===== src/rtl/mem_arbiter.sv =====
// mem_arbiter: shares one host memory port (req / wr / rd) between two
// memory clients. One whole transaction (request plus len+1 beats) is
// granted at a time, with round-robin choice when both clients ask at once.
`timescale 1ns/1ps
module mem_arbiter #(
  parameter int MEM_LEN_BITS  = 8,
  parameter int MEM_ADDR_BITS = 64,
  parameter int MEM_DATA_BITS = 64
) (
  input  logic                     clock,
  input  logic                     reset,
  // client 0
  input  logic                     c0_req_valid,
  output logic                     c0_req_ready,
  input  logic                     c0_req_opcode,
  input  logic [MEM_LEN_BITS-1:0]  c0_req_len,
  input  logic [MEM_ADDR_BITS-1:0] c0_req_addr,
  input  logic                     c0_wr_valid,
  input  logic [MEM_DATA_BITS-1:0] c0_wr_bits,
  output logic                     c0_rd_valid,
  output logic [MEM_DATA_BITS-1:0] c0_rd_bits,
  input  logic                     c0_rd_ready,
  // client 1
  input  logic                     c1_req_valid,
  output logic                     c1_req_ready,
  input  logic                     c1_req_opcode,
  input  logic [MEM_LEN_BITS-1:0]  c1_req_len,
  input  logic [MEM_ADDR_BITS-1:0] c1_req_addr,
  input  logic                     c1_wr_valid,
  input  logic [MEM_DATA_BITS-1:0] c1_wr_bits,
  output logic                     c1_rd_valid,
  output logic [MEM_DATA_BITS-1:0] c1_rd_bits,
  input  logic                     c1_rd_ready,
  // host memory port
  output logic                     mem_req_valid,
  output logic                     mem_req_opcode,
  output logic [MEM_LEN_BITS-1:0]  mem_req_len,
  output logic [MEM_ADDR_BITS-1:0] mem_req_addr,
  output logic                     mem_wr_valid,
  output logic [MEM_DATA_BITS-1:0] mem_wr_bits,
  input  logic                     mem_rd_valid,
  input  logic [MEM_DATA_BITS-1:0] mem_rd_bits,
  output logic                     mem_rd_ready,
  // status
  output logic                     busy,
  output logic                     grant
);

  typedef enum logic [1:0] {IDLE, REQ, RD_DATA, WR_DATA} state_t;

  localparam logic [MEM_LEN_BITS-1:0] LEN_ONE = 1;

  state_t                   state;
  logic                     last_grant;
  logic [MEM_LEN_BITS-1:0]  beat_cnt;
  logic                     opcode_q;
  logic [MEM_LEN_BITS-1:0]  len_q;
  logic [MEM_ADDR_BITS-1:0] addr_q;

  logic any_req;
  logic winner;
  logic take;
  logic in_rd;
  logic in_wr;
  logic rd_fire;
  logic last_beat;

  // Round-robin winner: a lone requester wins, a tie goes away from last_grant
  always_comb begin
    any_req = c0_req_valid | c1_req_valid;
    winner  = c1_req_valid;
    if (c0_req_valid && c1_req_valid) begin
      winner = ~last_grant;
    end
  end

  assign take         = (state == IDLE) & any_req;
  assign c0_req_ready = take & ~winner;
  assign c1_req_ready = take & winner;

  assign busy  = (state != IDLE);
  assign grant = last_grant;
  assign in_rd = (state == RD_DATA);
  assign in_wr = (state == WR_DATA);

  // Request fields only leave the arbiter during the single REQ cycle
  assign mem_req_valid  = (state == REQ);
  assign mem_req_opcode = mem_req_valid & opcode_q;
  assign mem_req_len    = mem_req_valid ? len_q  : '0;
  assign mem_req_addr   = mem_req_valid ? addr_q : '0;

  // Read beats are steered to the granted client only
  assign mem_rd_ready = in_rd & (last_grant ? c1_rd_ready : c0_rd_ready);
  assign c0_rd_valid  = in_rd & ~last_grant & mem_rd_valid;
  assign c1_rd_valid  = in_rd &  last_grant & mem_rd_valid;
  assign c0_rd_bits   = (in_rd & ~last_grant) ? mem_rd_bits : '0;
  assign c1_rd_bits   = (in_rd &  last_grant) ? mem_rd_bits : '0;
  assign rd_fire      = mem_rd_valid & mem_rd_ready;

  // Write beats come only from the granted client
  assign mem_wr_valid = in_wr & (last_grant ? c1_wr_valid : c0_wr_valid);
  assign mem_wr_bits  = mem_wr_valid ? (last_grant ? c1_wr_bits : c0_wr_bits) : '0;

  assign last_beat = (beat_cnt == len_q);

  // Transaction control: grant, one request cycle, then len+1 data beats
  always_ff @(posedge clock) begin
    if (reset) begin
      state      <= IDLE;
      last_grant <= 1'b1;
      beat_cnt   <= '0;
    end else begin
      case (state)
        IDLE: begin
          if (any_req) begin
            last_grant <= winner;
            beat_cnt   <= '0;
            state      <= REQ;
          end
        end
        REQ: begin
          state <= opcode_q ? WR_DATA : RD_DATA;
        end
        RD_DATA: begin
          if (rd_fire) begin
            if (last_beat) state <= IDLE;
            else           beat_cnt <= beat_cnt + LEN_ONE;
          end
        end
        WR_DATA: begin
          if (mem_wr_valid) begin
            if (last_beat) state <= IDLE;
            else           beat_cnt <= beat_cnt + LEN_ONE;
          end
        end
        default: state <= IDLE;
      endcase
    end
  end

  // Capture the winner's request fields at grant; later client changes are ignored
  always_ff @(posedge clock) begin
    if (take) begin
      opcode_q <= winner ? c1_req_opcode : c0_req_opcode;
      len_q    <= winner ? c1_req_len    : c0_req_len;
      addr_q   <= winner ? c1_req_addr   : c0_req_addr;
    end
  end

endmodule


===== config.mk =====
export PLATFORM = asap7
export DESIGN_NAME = mem_arbiter
export DESIGN_NICKNAME = d
export VERILOG_FILES = /design/src/rtl/mem_arbiter.sv
export SDC_FILE = /design/constraint.sdc
export NUM_CORES = 1
export LEC_CHECK = 0
export CORE_AREA = 2.5 2.5 18.9 19.1
export CORNER = BC
export CTS_BUF_LIST = BUFx4_ASAP7_75t_R
export CTS_CLUSTER_SIZE = 12
export DETAILED_ROUTE_END_ITERATION = 12
export DIE_AREA = 0 0 21.4 21.6
export DONT_BUFFER_PORTS = 1
export SYNTH_ARGS = -nofsm -noshare
export SYNTH_HDL_FRONTEND = slang
export SYNTH_SLANG_ARGS = --single-unit

===== constraint.sdc =====
# times in ps, capacitances in fF
create_clock -name clock -period 280 [get_ports clock]
set_clock_uncertainty 15 [all_clocks]
set_input_delay 28 -clock clock [delete_from_list [all_inputs] [get_ports clock]]
set_output_delay 28 -clock clock [all_outputs]
set_load 10 [all_outputs]

==> metrics, run 1 <==
FFs w/ async S/R, synth 0%; Root Buffer BUFx4; fin crit period between 200 and 300 ps; Placed Area 113 sq um; CP max-delay cell DFFHQNx2; outcome finished, violations left; Std-Cell Rows 60; worst vdd ir 5170 uV; Area growth, synth to finish 50.7%; setup slack, reg-to-reg -0.7 ps; Flop pwr share 27.3%; Routed WL approximately 5100 um; syn_nets 1193; detailed-route DRC error count 0; initial core utilization 35.4%; CP cell instances BUFx10 -> AND2x2 -> AO21x1 -> AND3x1 -> BUFx6f; Worst Path Max Fanout 64; number of I/O pins 621; Routed Antenna Nets 0; reg2reg path depth 7; Gate power share 62.6%; #FFs+latches synth 84; Setup CP Type reg2out; RSZ-0062 raised after global routing yes; clock transition at the registers of the reported paths 23 ps; Reg-to-Reg Start state[1]; final cell count without fillers between 1000 and 1500; Avg WL per Cell 3.70 um; Core ar. 265 sq um; drt via density 7.49; Seq/Total Area, Yosys 26.1%; Final Hold Fails 0; CTS max path bufs 2; Largest stage delay, worst path around 56 ps; FMAX ~3400 MHz; Unique masters post-synth 29; Switching Share 43.4%; Slew @ Worst Pin between 150 and 200 ps; Post-Place Worst Slack 39.1 ps; Slew Viols, Final 0; Synth Cell Area around 94 sq um; total grt overflow 0; design area 141 sq um; Die Span X roughly 21 um; dominant synthesized flop cell DFFHQNx1; clock sink count 84; vias in the first global route 9054; hold path cells 5; Syn. warnings 1; Hold Crit Class in2reg; Worst Slack Setup Final -13.1 ps; CTS tree done; GP Congestion 0.570; clock network power share 10.1%; Initial DRT Pass Iterations 4; placed cells 1042; PnR Total Power 0.00286 W; Worst setup EP type output port; Power Density 20300 mW/mm^2; Final nets between 1500 and 2000; max_slew headroom 51.1%; Data arrival, critical path 250 ps; maxcap violations 0; Worst R2R End addr_q[61]; DP Wirelength 3960 um; Hold Startpoint c0_req_addr[25]; Skew-Pair Late Insertion Delay 49 ps; gr usage total 11.8%; total number of vias 10400; Ant. Diodes 0; static leakage 101 nW; H-tree depth 3; cts bufs inserted 9; Pint 0.00162 W; Worst EP required between 200 and 250 ps; Final Setup Violations between 90 and 100; Hold Path End addr_q[25]; die height roughly 22 um; crit start category flip-flop; Port Buf Inserts 0; Iteration-0 DRC Markers 389; Post-Syn Area per Cell 0.111 sq um; cell count after synthesis about 850; largest net degree at the start of global routing 75; share of cells above drive strength 1 63.4%; first-pass GRT wire length 6510 um; period utilization 105%; Die ar. 462 sq um; failing checks setup timing; net switching power 0.00124 W
## stage by stage
step                util, %  TNS [ps]  hold slack, ps
floorplan                 -         0            20.2
global placement       42.6         0            13.7
detailed placement     42.6         0            14.2
CTS                    49.4         0           -22.3
global route           53.3     -1235          -0.658
finish                 53.3      -591            1.54
## area by class of cell
type | instances | area [sq um]
inverters | 89 | 3.92
clock buffers | 9 | 0.919
multi-input cells | 588 | 60.8
repair buffers | 489 | 46.2
flip-flops and latches | 84 | 24.5
well taps | 120 | 3.50
clock inverters | 7 | 1.33
fillers | 1123 | 124
## worst max-delay path by stage
stage	from	cells past startpoint	slack, ps	endpoint
final	grant	5	-13	mem_wr_bits[45]
after global routing	state[1]	5	-16	mem_req_addr[23]
after floorplan	beat_cnt[1]	7	53	beat_cnt[7]
after CTS	state[1]	4	0.8	c1_req_ready
after global placement	state[1]	5	38	addr_q[50]
after detailed placement	state[1]	5	39	addr_q[50]
## sequential cells by signal (all words and copies together) (netlist names)
name / cells
len_q: 8
state: 2
grant: 1
opcode_q: 1
addr_q: 64
beat_cnt: 8
## cells in the mapped netlist, types with 2 or more instances
cell type  number  area share [%]
AND2x2        202              19
AND3x1        121              11
INVx1          89             4.2
DFFHQNx1       84              26
BUFx2          83             6.5
AO21x1         70             6.5
AO222x2        51             9.5
NAND2x1        26             2.4
NOR2x1         25             2.3
OA211x2        24             3.0
AOI21x1        23             2.9
OR3x1           7            0.65
XOR2x2          7             1.2
OR4x1           6            0.65
NAND3x1         5            0.86
OA21x2          5            0.54
OR5x1           5            0.62
AND4x1          2            0.22
## power by group through the flow
stage | Sequential, W | Clock, W | Combinational, W
floorplan | 0.000784 | 0 | 0.00114
global placement | 0.000795 | 0 | 0.00138
detailed placement | 0.000796 | 0 | 0.00138
CTS | 0.000777 | 0.000289 | 0.00161
global route | 0.000789 | 0.000302 | 0.00184
finish | 0.000781 | 0.000289 | 0.00179
## cell usage in the layout (no fill, tap or decap), types with 9 or more instances in the layout
cell type / synthesis / final
AO222x2: 51 / 51
AOI21x1: 23 / 23
OA211x2: 24 / 24
BUFx3: 1 / 33
NOR2x1: 25 / 23
NAND2x1: 26 / 25
DFFHQNx1: 84 / 82
BUFx2: 83 / 327
AND2x4: 0 / 27
INVx1: 89 / 88
AND3x1: 121 / 120
AO21x1: 70 / 70
BUFx6f: 1 / 122
AND2x2: 202 / 175
BUFx4: 0 / 9
## layer usage
layer / vias up / track usage [%] / wire (um)
M1: 3726 / - / -
M2: 5164 / 17.9 / 1270
M3: 1134 / 20.5 / 2060
M4: 353 / 13.6 / 1210
M5: 4 / 7.52 / 585
M6: 0 / 0 / 4
M7: - / 0 / 0
## cells by family (layout without fill, tap and decap cells)
family,count (synthesis),count (layout),share of synthesized area (%)
AND/OR/NAND/NOR,400,400,38.0
AO/OA/AOI/OAI,180,180,23.6
buffers and inverters,174,594,10.9
flip-flops,84,84,26.1
XOR/XNOR,8,8,1.38
## timing repair
item | CTS | global route
pin swaps | 0 | 14
resized for setup | 9 | 43
hold endpoints to repair | 84 | 58
setup endpoints to repair | 126 | 213
setup buffers | 0 | 1
hold buffers | 213 | 114
## critical path: cells and delay by family, from the launching register on
kind | cells | cell delay, ps
AND/OR/NAND/NOR | 2 | 50
buffers and inverters | 2 | 43
flip-flops | 1 | 56
AO/OA/AOI/OAI | 1 | 16
Note: power is estimated with default switching activity, not from simulation.
==> run 2, diff against run 1 <==
--- a/config.mk
+++ b/config.mk
@@ -5,13 +5,14 @@
 export SDC_FILE = /design/constraint.sdc
 export NUM_CORES = 1
 export LEC_CHECK = 0
-export CORE_AREA = 2.5 2.5 18.9 19.1
+export CORE_AREA = 1 1 20.5 20.7
 export CORNER = BC
 export CTS_BUF_LIST = BUFx4_ASAP7_75t_R
 export CTS_CLUSTER_SIZE = 12
 export DETAILED_ROUTE_END_ITERATION = 12
-export DIE_AREA = 0 0 21.4 21.6
+export DIE_AREA = 0 0 21.5 21.7
 export DONT_BUFFER_PORTS = 1
+export SETUP_SLACK_MARGIN = 30.0
 export SYNTH_ARGS = -nofsm -noshare
 export SYNTH_HDL_FRONTEND = slang
 export SYNTH_SLANG_ARGS = --single-unit
==> metrics, run 2 (synthesis gave the netlist of run 1 again) <==
outcome finished, final reports clean; Initial DRT Pass Iterations 4 (unchanged); CTS max path bufs 2 (unchanged); fillers 1514 (+35%); Final Setup Violations 0 (-100%); Data arrival, critical path 306 ps (+56 ps); Worst EP required 307 ps (+70 ps); CTS tree done; Die ar. 467 sq um (+0.93%); clock transition at the registers of the reported paths 22 ps (about the same); vias in the first global route 9177 (+1.4%); Final nets 1701 (+5.8%); Std-Cell Rows 72 (+20%); initial core utilization 24.8% (-11 points); number of I/O pins 621 (unchanged); Top reg by flops addr_q; Skew-Pair Late Insertion Delay 49 ps (about the same); detailed-route DRC error count 0 (unchanged); setup slack, reg-to-reg 1 ps (+2 ps); DP Wirelength 2950 um (-26%); Setup TNS 0 ps (+591 ps); Hold Crit Class in2reg; Final Hold Fails 0 (unchanged); Post-Place Worst Slack 28.2 ps (-10.9 ps); Port Buf Inserts 0 (unchanged); maxcap violations 0 (unchanged); Placed Area 114 sq um (+0.65%); fin crit period 279 ps (-14.1 ps); design area 166 sq um (+17%); Avg WL per Cell 3.17 um (-14%); biggest regs addr_q x64, beat_cnt x8, len_q x8; total grt overflow 0 (unchanged); Ant. Diodes 0 (unchanged); Worst Path Max Fanout 74 (+16%); total number of vias 10900 (+5.3%); Setup CP Type reg2reg; commonest non-fill, non-tap cell in the layout BUFx2; clock sink count 84 (unchanged); die height 21.7 um (+0.46%); Worst setup EP type flip-flop; period utilization 99.7% (-5.0 points); Routed Antenna Nets 0 (unchanged); Core ar. 378 sq um (+43%); Slew Viols, Final 0 (unchanged); Routed WL 4760 um (-7.1%); gr usage total 9.70% (-2.1 points); share of cells above drive strength 1 66.7% (+3.3 points); crit start category flip-flop; drt via density 7.28 (-2.8%); H-tree depth 3 (unchanged); PnR Total Power 0.00308 W (+7.8%); Die Span X 21.5 um (+0.47%); worst vdd ir 4480 uV (-13%); GP Congestion 0.590 (+3.6%); Power Density 18600 mW/mm^2 (-8.1%); commonest cells after routing, fill and taps aside BUFx2, AND2x4, BUFx6f; static leakage 130 nW (+29%); Area growth, synth to finish 76.6%; Worst Slack Setup Final 0.951 ps (+14.1 ps); Iteration-0 DRC Markers 300 (-23%); cts bufs inserted 9 (unchanged); first-pass GRT wire length 5610 um (-14%); FMAX 3580 MHz (+5.0%); RSZ-0062 raised after global routing yes; Slew @ Worst Pin 170 ps (+13.5 ps); largest net degree at the start of global routing 75 (unchanged); Root Buffer BUFx4; max reg flops 64 (unchanged); max_slew headroom 46.9% (-4.2 points)
[run 2: final timing paths]
kind / startpoint / to / cells after the start
hold / removal: c1_req_addr[45] / addr_q[45] / 4
hold reg to reg: addr_q[10] / addr_q[10] / 2
setup / recovery: state[0] / addr_q[0] / 8
setup reg to reg: state[0] / addr_q[0] / 8
[run 2: per-layer routing]
layer / vias up / routed length (um) / part of all wire (%) / global-route usage, %
M2: 5457 / 1390 / 29 / 17.4
M3: 1217 / 2160 / 45 / 18.0
M4: 341 / 822 / 17 / 7.15
M7: - / 0 / 0 / 0
M1: 3916 / - / - / -
M5: 0 / 397 / 8.3 / 5.67
M6: 0 / 0 / 0 / 0
[run 2: metrics by stage]
step,utilization [%],instances,hold slack [ps]
after floorplan,-,846,20.2
after global placement,30.0,1065,14.1
after detailed placement,30.0,1065,14.2
after CTS,36.9,1315,-21.7
after global routing,43.8,1502,-0.204
final,43.8,1502,2.00
[run 2: cell type report]
| cell class | count | area, sq um | area share [%] |
|---|---|---|---|
| Clock buffer | 11 | 1.12 | 0.678 |
| Clock inverter | 4 | 0.321 | 0.194 |
| Inverter | 89 | 4.04 | 2.44 |
| Multi-Input combinational cell | 590 | 68.9 | 41.6 |
| Sequential cell | 84 | 24.5 | 14.8 |
| Tap cell | 144 | 4.20 | 2.54 |
| Timing Repair Buffer | 580 | 62.4 | 37.7 |
[run 2: power by group]
group          internal (W)  switching, W  leakage (nW)  total, W
sequential         0.000697     0.0000863          13.0  0.000783
combinational       0.00100       0.00103           116   0.00203
clock              0.000102      0.000168          1.07  0.000269
total               0.00180       0.00128           130   0.00308
[run 2: critical path: stages (launching register included)]
cell and delay [ps]:
DFFHQNx2 48, BUFx6f 18, OA21x2 17, NAND2x2 16, BUFx12f 20, AO222x2 46
BUFx2 14, BUFx2 12, BUFx2 13
[run 2: what timing repair did]
item                                   in CTS  in global routing
setup endpoints to repair                 268                251
endpoints found under the hold margin      84                 49
pin swaps                                  60                123
hold buffers                              220                120
setup buffers                              11                 37
cloned                                      4                 30
gates resized for setup                   122                190
==> run 3, diff against run 2 <==
--- a/config.mk
+++ b/config.mk
@@ -5,12 +5,12 @@
 export SDC_FILE = /design/constraint.sdc
 export NUM_CORES = 1
 export LEC_CHECK = 0
-export CORE_AREA = 1 1 20.5 20.7
+export CORE_AREA = 1 1 20.3 20.5
 export CORNER = BC
 export CTS_BUF_LIST = BUFx4_ASAP7_75t_R
 export CTS_CLUSTER_SIZE = 12
 export DETAILED_ROUTE_END_ITERATION = 12
-export DIE_AREA = 0 0 21.5 21.7
+export DIE_AREA = 0 0 21.3 21.5
 export DONT_BUFFER_PORTS = 1
 export SETUP_SLACK_MARGIN = 30.0
 export SYNTH_ARGS = -nofsm -noshare
==> metrics, run 3 (synthesis gave the netlist of run 1 again) <==
outcome finished, final reports clean; net switching power 0.00135 W (+5.0%); Power Density 19000 mW/mm^2 (+1.9%); WL M2 1430 um (+3.5%); Die Span X 21.3 um (-0.93%); setup slack, reg-to-reg 26 ps (+25 ps); DP Wirelength 2990 um (+1.5%); biggest regs addr_q x64, beat_cnt x8, len_q x8; initial core utilization 25.4% (+0.63 points); Worst setup EP type output port; Skew-Pair Late Insertion Delay 51 ps (about the same); gr usage total 10.7% (+0.97 points); Worst Path Max Fanout 8 (-89%); Reg-to-Reg Start grant; total grt overflow 0 (unchanged); Die ar. 458 sq um (-1.8%); fin crit period 271 ps (-7.88 ps); max reg flops 64 (unchanged); Port Buf Inserts 0 (unchanged); WL M4 836 um (+1.7%); Setup TNS 0 ps (unchanged); CP max-delay cell DFFHQNx2; CP startpoint grant; max_slew headroom 67.7% (+21 points); GP Congestion 0.597 (+1.1%); drt via density 7.47 (+2.7%); hold path cells 5 (+1); commonest cells after routing, fill and taps aside BUFx2, BUFx6f, AND2x4; Root Buffer BUFx4; Worst EP required 237 ps (-70 ps); Routed Antenna Nets 0 (unchanged); Iteration-0 DRC Markers 318 (+6.0%); Switching Share 42.1% (+0.51 points); first-pass GRT wire length 6000 um (+6.9%); Ant. Diodes 0 (unchanged); Largest stage delay, worst path 46 ps (-2 ps); number of I/O pins 621 (unchanged); final cell count without fillers 1508 (+0.40%); Avg WL per Cell 3.25 um (+2.5%); static leakage 133 nW (+1.8%); CTS max path bufs 2 (unchanged); Routed WL 4900 um (+2.9%); M3 routed WL 2250 um (+4.4%); Top reg by flops addr_q; Buffers & Inverters on Critical Path 4 (-1); Final Hold Fails 0 (unchanged); crit start category flip-flop; vias in the first global route 9728 (+6.0%); Worst R2R End addr_q[28]; die height 21.5 um (-0.92%); cts bufs inserted 9 (unchanged); Flop pwr share 24.9% (-0.5 points); total number of vias 11300 (+3.1%); Top cell by count, worst path BUFx6f; Std-Cell Rows 71 (-1.4%); period utilization 96.8% (-2.8 points); Setup CP Type reg2out; commonest non-fill, non-tap cell in the layout BUFx2; detailed-route DRC error count 0 (unchanged); Slew Viols, Final 0 (unchanged); CTS tree done; Slew @ Worst Pin 103 ps (-66.6 ps); Critical Path Sink mem_wr_bits[21]; largest net degree at the start of global routing 61 (-19%); share of cells above drive strength 1 68.7% (+2.0 points); clock network power share 9.0% (+0.3 points); clock transition at the registers of the reported paths 21 ps (about the same); CP delay by family, top buffers and inverters; clock sink count 84 (unchanged); Data arrival, critical path 228 ps (-78 ps); Gate power share 66.1% (+0.2 points); placed cells 1064 (-0.094%); Pint 0.00185 W (+2.9%); FMAX 3690 MHz (+2.9%); Final nets 1708 (+0.41%); PnR Total Power 0.00320 W (+3.8%); H-tree depth 3 (unchanged); Initial DRT Pass Iterations 6 (+2); CP cell instances BUFx6f -> AND2x4 -> AO21x2 -> BUFx6f -> BUFx12f -> AND3x4 -> BUFx6f; Hold Crit Class in2reg; Final Setup Violations 0 (unchanged); Crit path depth 7 (-1); Area growth, synth to finish 79.8%; Core ar. 369 sq um (-2.5%); RSZ-0062 raised after global routing yes; reg2reg path depth 9 (+1); maxcap violations 0 (unchanged); worst vdd ir 4550 uV (+1.7%)
==> run 3: layer usage <==
metal | vias up | global-route usage (%) | part of all wire (%)
M2 | 5635 | 19.7 | 29
M3 | 1324 | 20.4 | 46
M4 | 378 | 7.59 | 17
M6 | 0 | 0 | 0.020
M5 | 2 | 5.04 | 7.7
M7 | - | 0 | 0
M1 | 3929 | - | -
==> run 3: final cells by class <==
type | instances | area [sq um]
Sequential cell | 84 | 24.5
Timing Repair Buffer | 588 | 64.2
Clock inverter | 6 | 0.816
Inverter | 89 | 4.05
Tap cell | 142 | 4.14
Fill cell | 1441 | 200
Multi-Input combinational cell | 589 | 69.8
Clock buffer | 10 | 1.02
==> run 3: power by group through the flow <==
stage / clock, W / sequential (W) / combinational [W]
6_report: 0.000289 / 0.000795 / 0.00211
5_1_grt: 0.000301 / 0.000802 / 0.00216
4_1_cts: 0.000287 / 0.000774 / 0.00182
3_5_place_dp: 0 / 0.000796 / 0.00138
3_3_place_gp: 0 / 0.000796 / 0.00138
2_1_floorplan: 0 / 0.000784 / 0.00114
==> run 3: worst min path at each step <==
stage	from	endpoint	slack (ps)
after floorplan	c1_req_addr[63]	addr_q[63]	20
after global placement	reset	state[1]	13
after detailed placement	reset	state[1]	13
after CTS	c0_req_len[2]	len_q[2]	-22
after global routing	c1_req_addr[9]	addr_q[9]	-1
final	c1_req_addr[17]	addr_q[17]	1
==> run 3: worst reg2reg max path, stage delays in order (launching register included) <==
cell	delay, ps
DFFHQNx2	45
BUFx3	16
OA21x2	24
BUFx4f	32
NAND2x1	36
BUFx2	17
OA211x2	25
BUFx2	16
AOI21x1	8
BUFx2	14
==> run 3: metrics by stage <==
step           worst slack [ps]  hold WS [ps]  area, sq um  utilization [%]
2_1_floorplan              53.5          20.2         93.7                -
3_3_place_gp               37.7          12.8          114             30.8
3_5_place_dp               32.1          12.8          114             30.8
4_1_cts                    7.94         -22.4          150             40.6
5_1_grt                    2.71         -1.09          169             45.7
6_report                   8.83         0.974          169             45.7
==> run 3: repair_timing <==
action | CTS | global route
hold endpoints to repair | 84 | 51
gates cloned | 23 | 14
pin swaps | 28 | 98
resized for setup | 229 | 156
hold buffers | 229 | 119
setup endpoints to repair | 268 | 281
setup buffers | 28 | 15
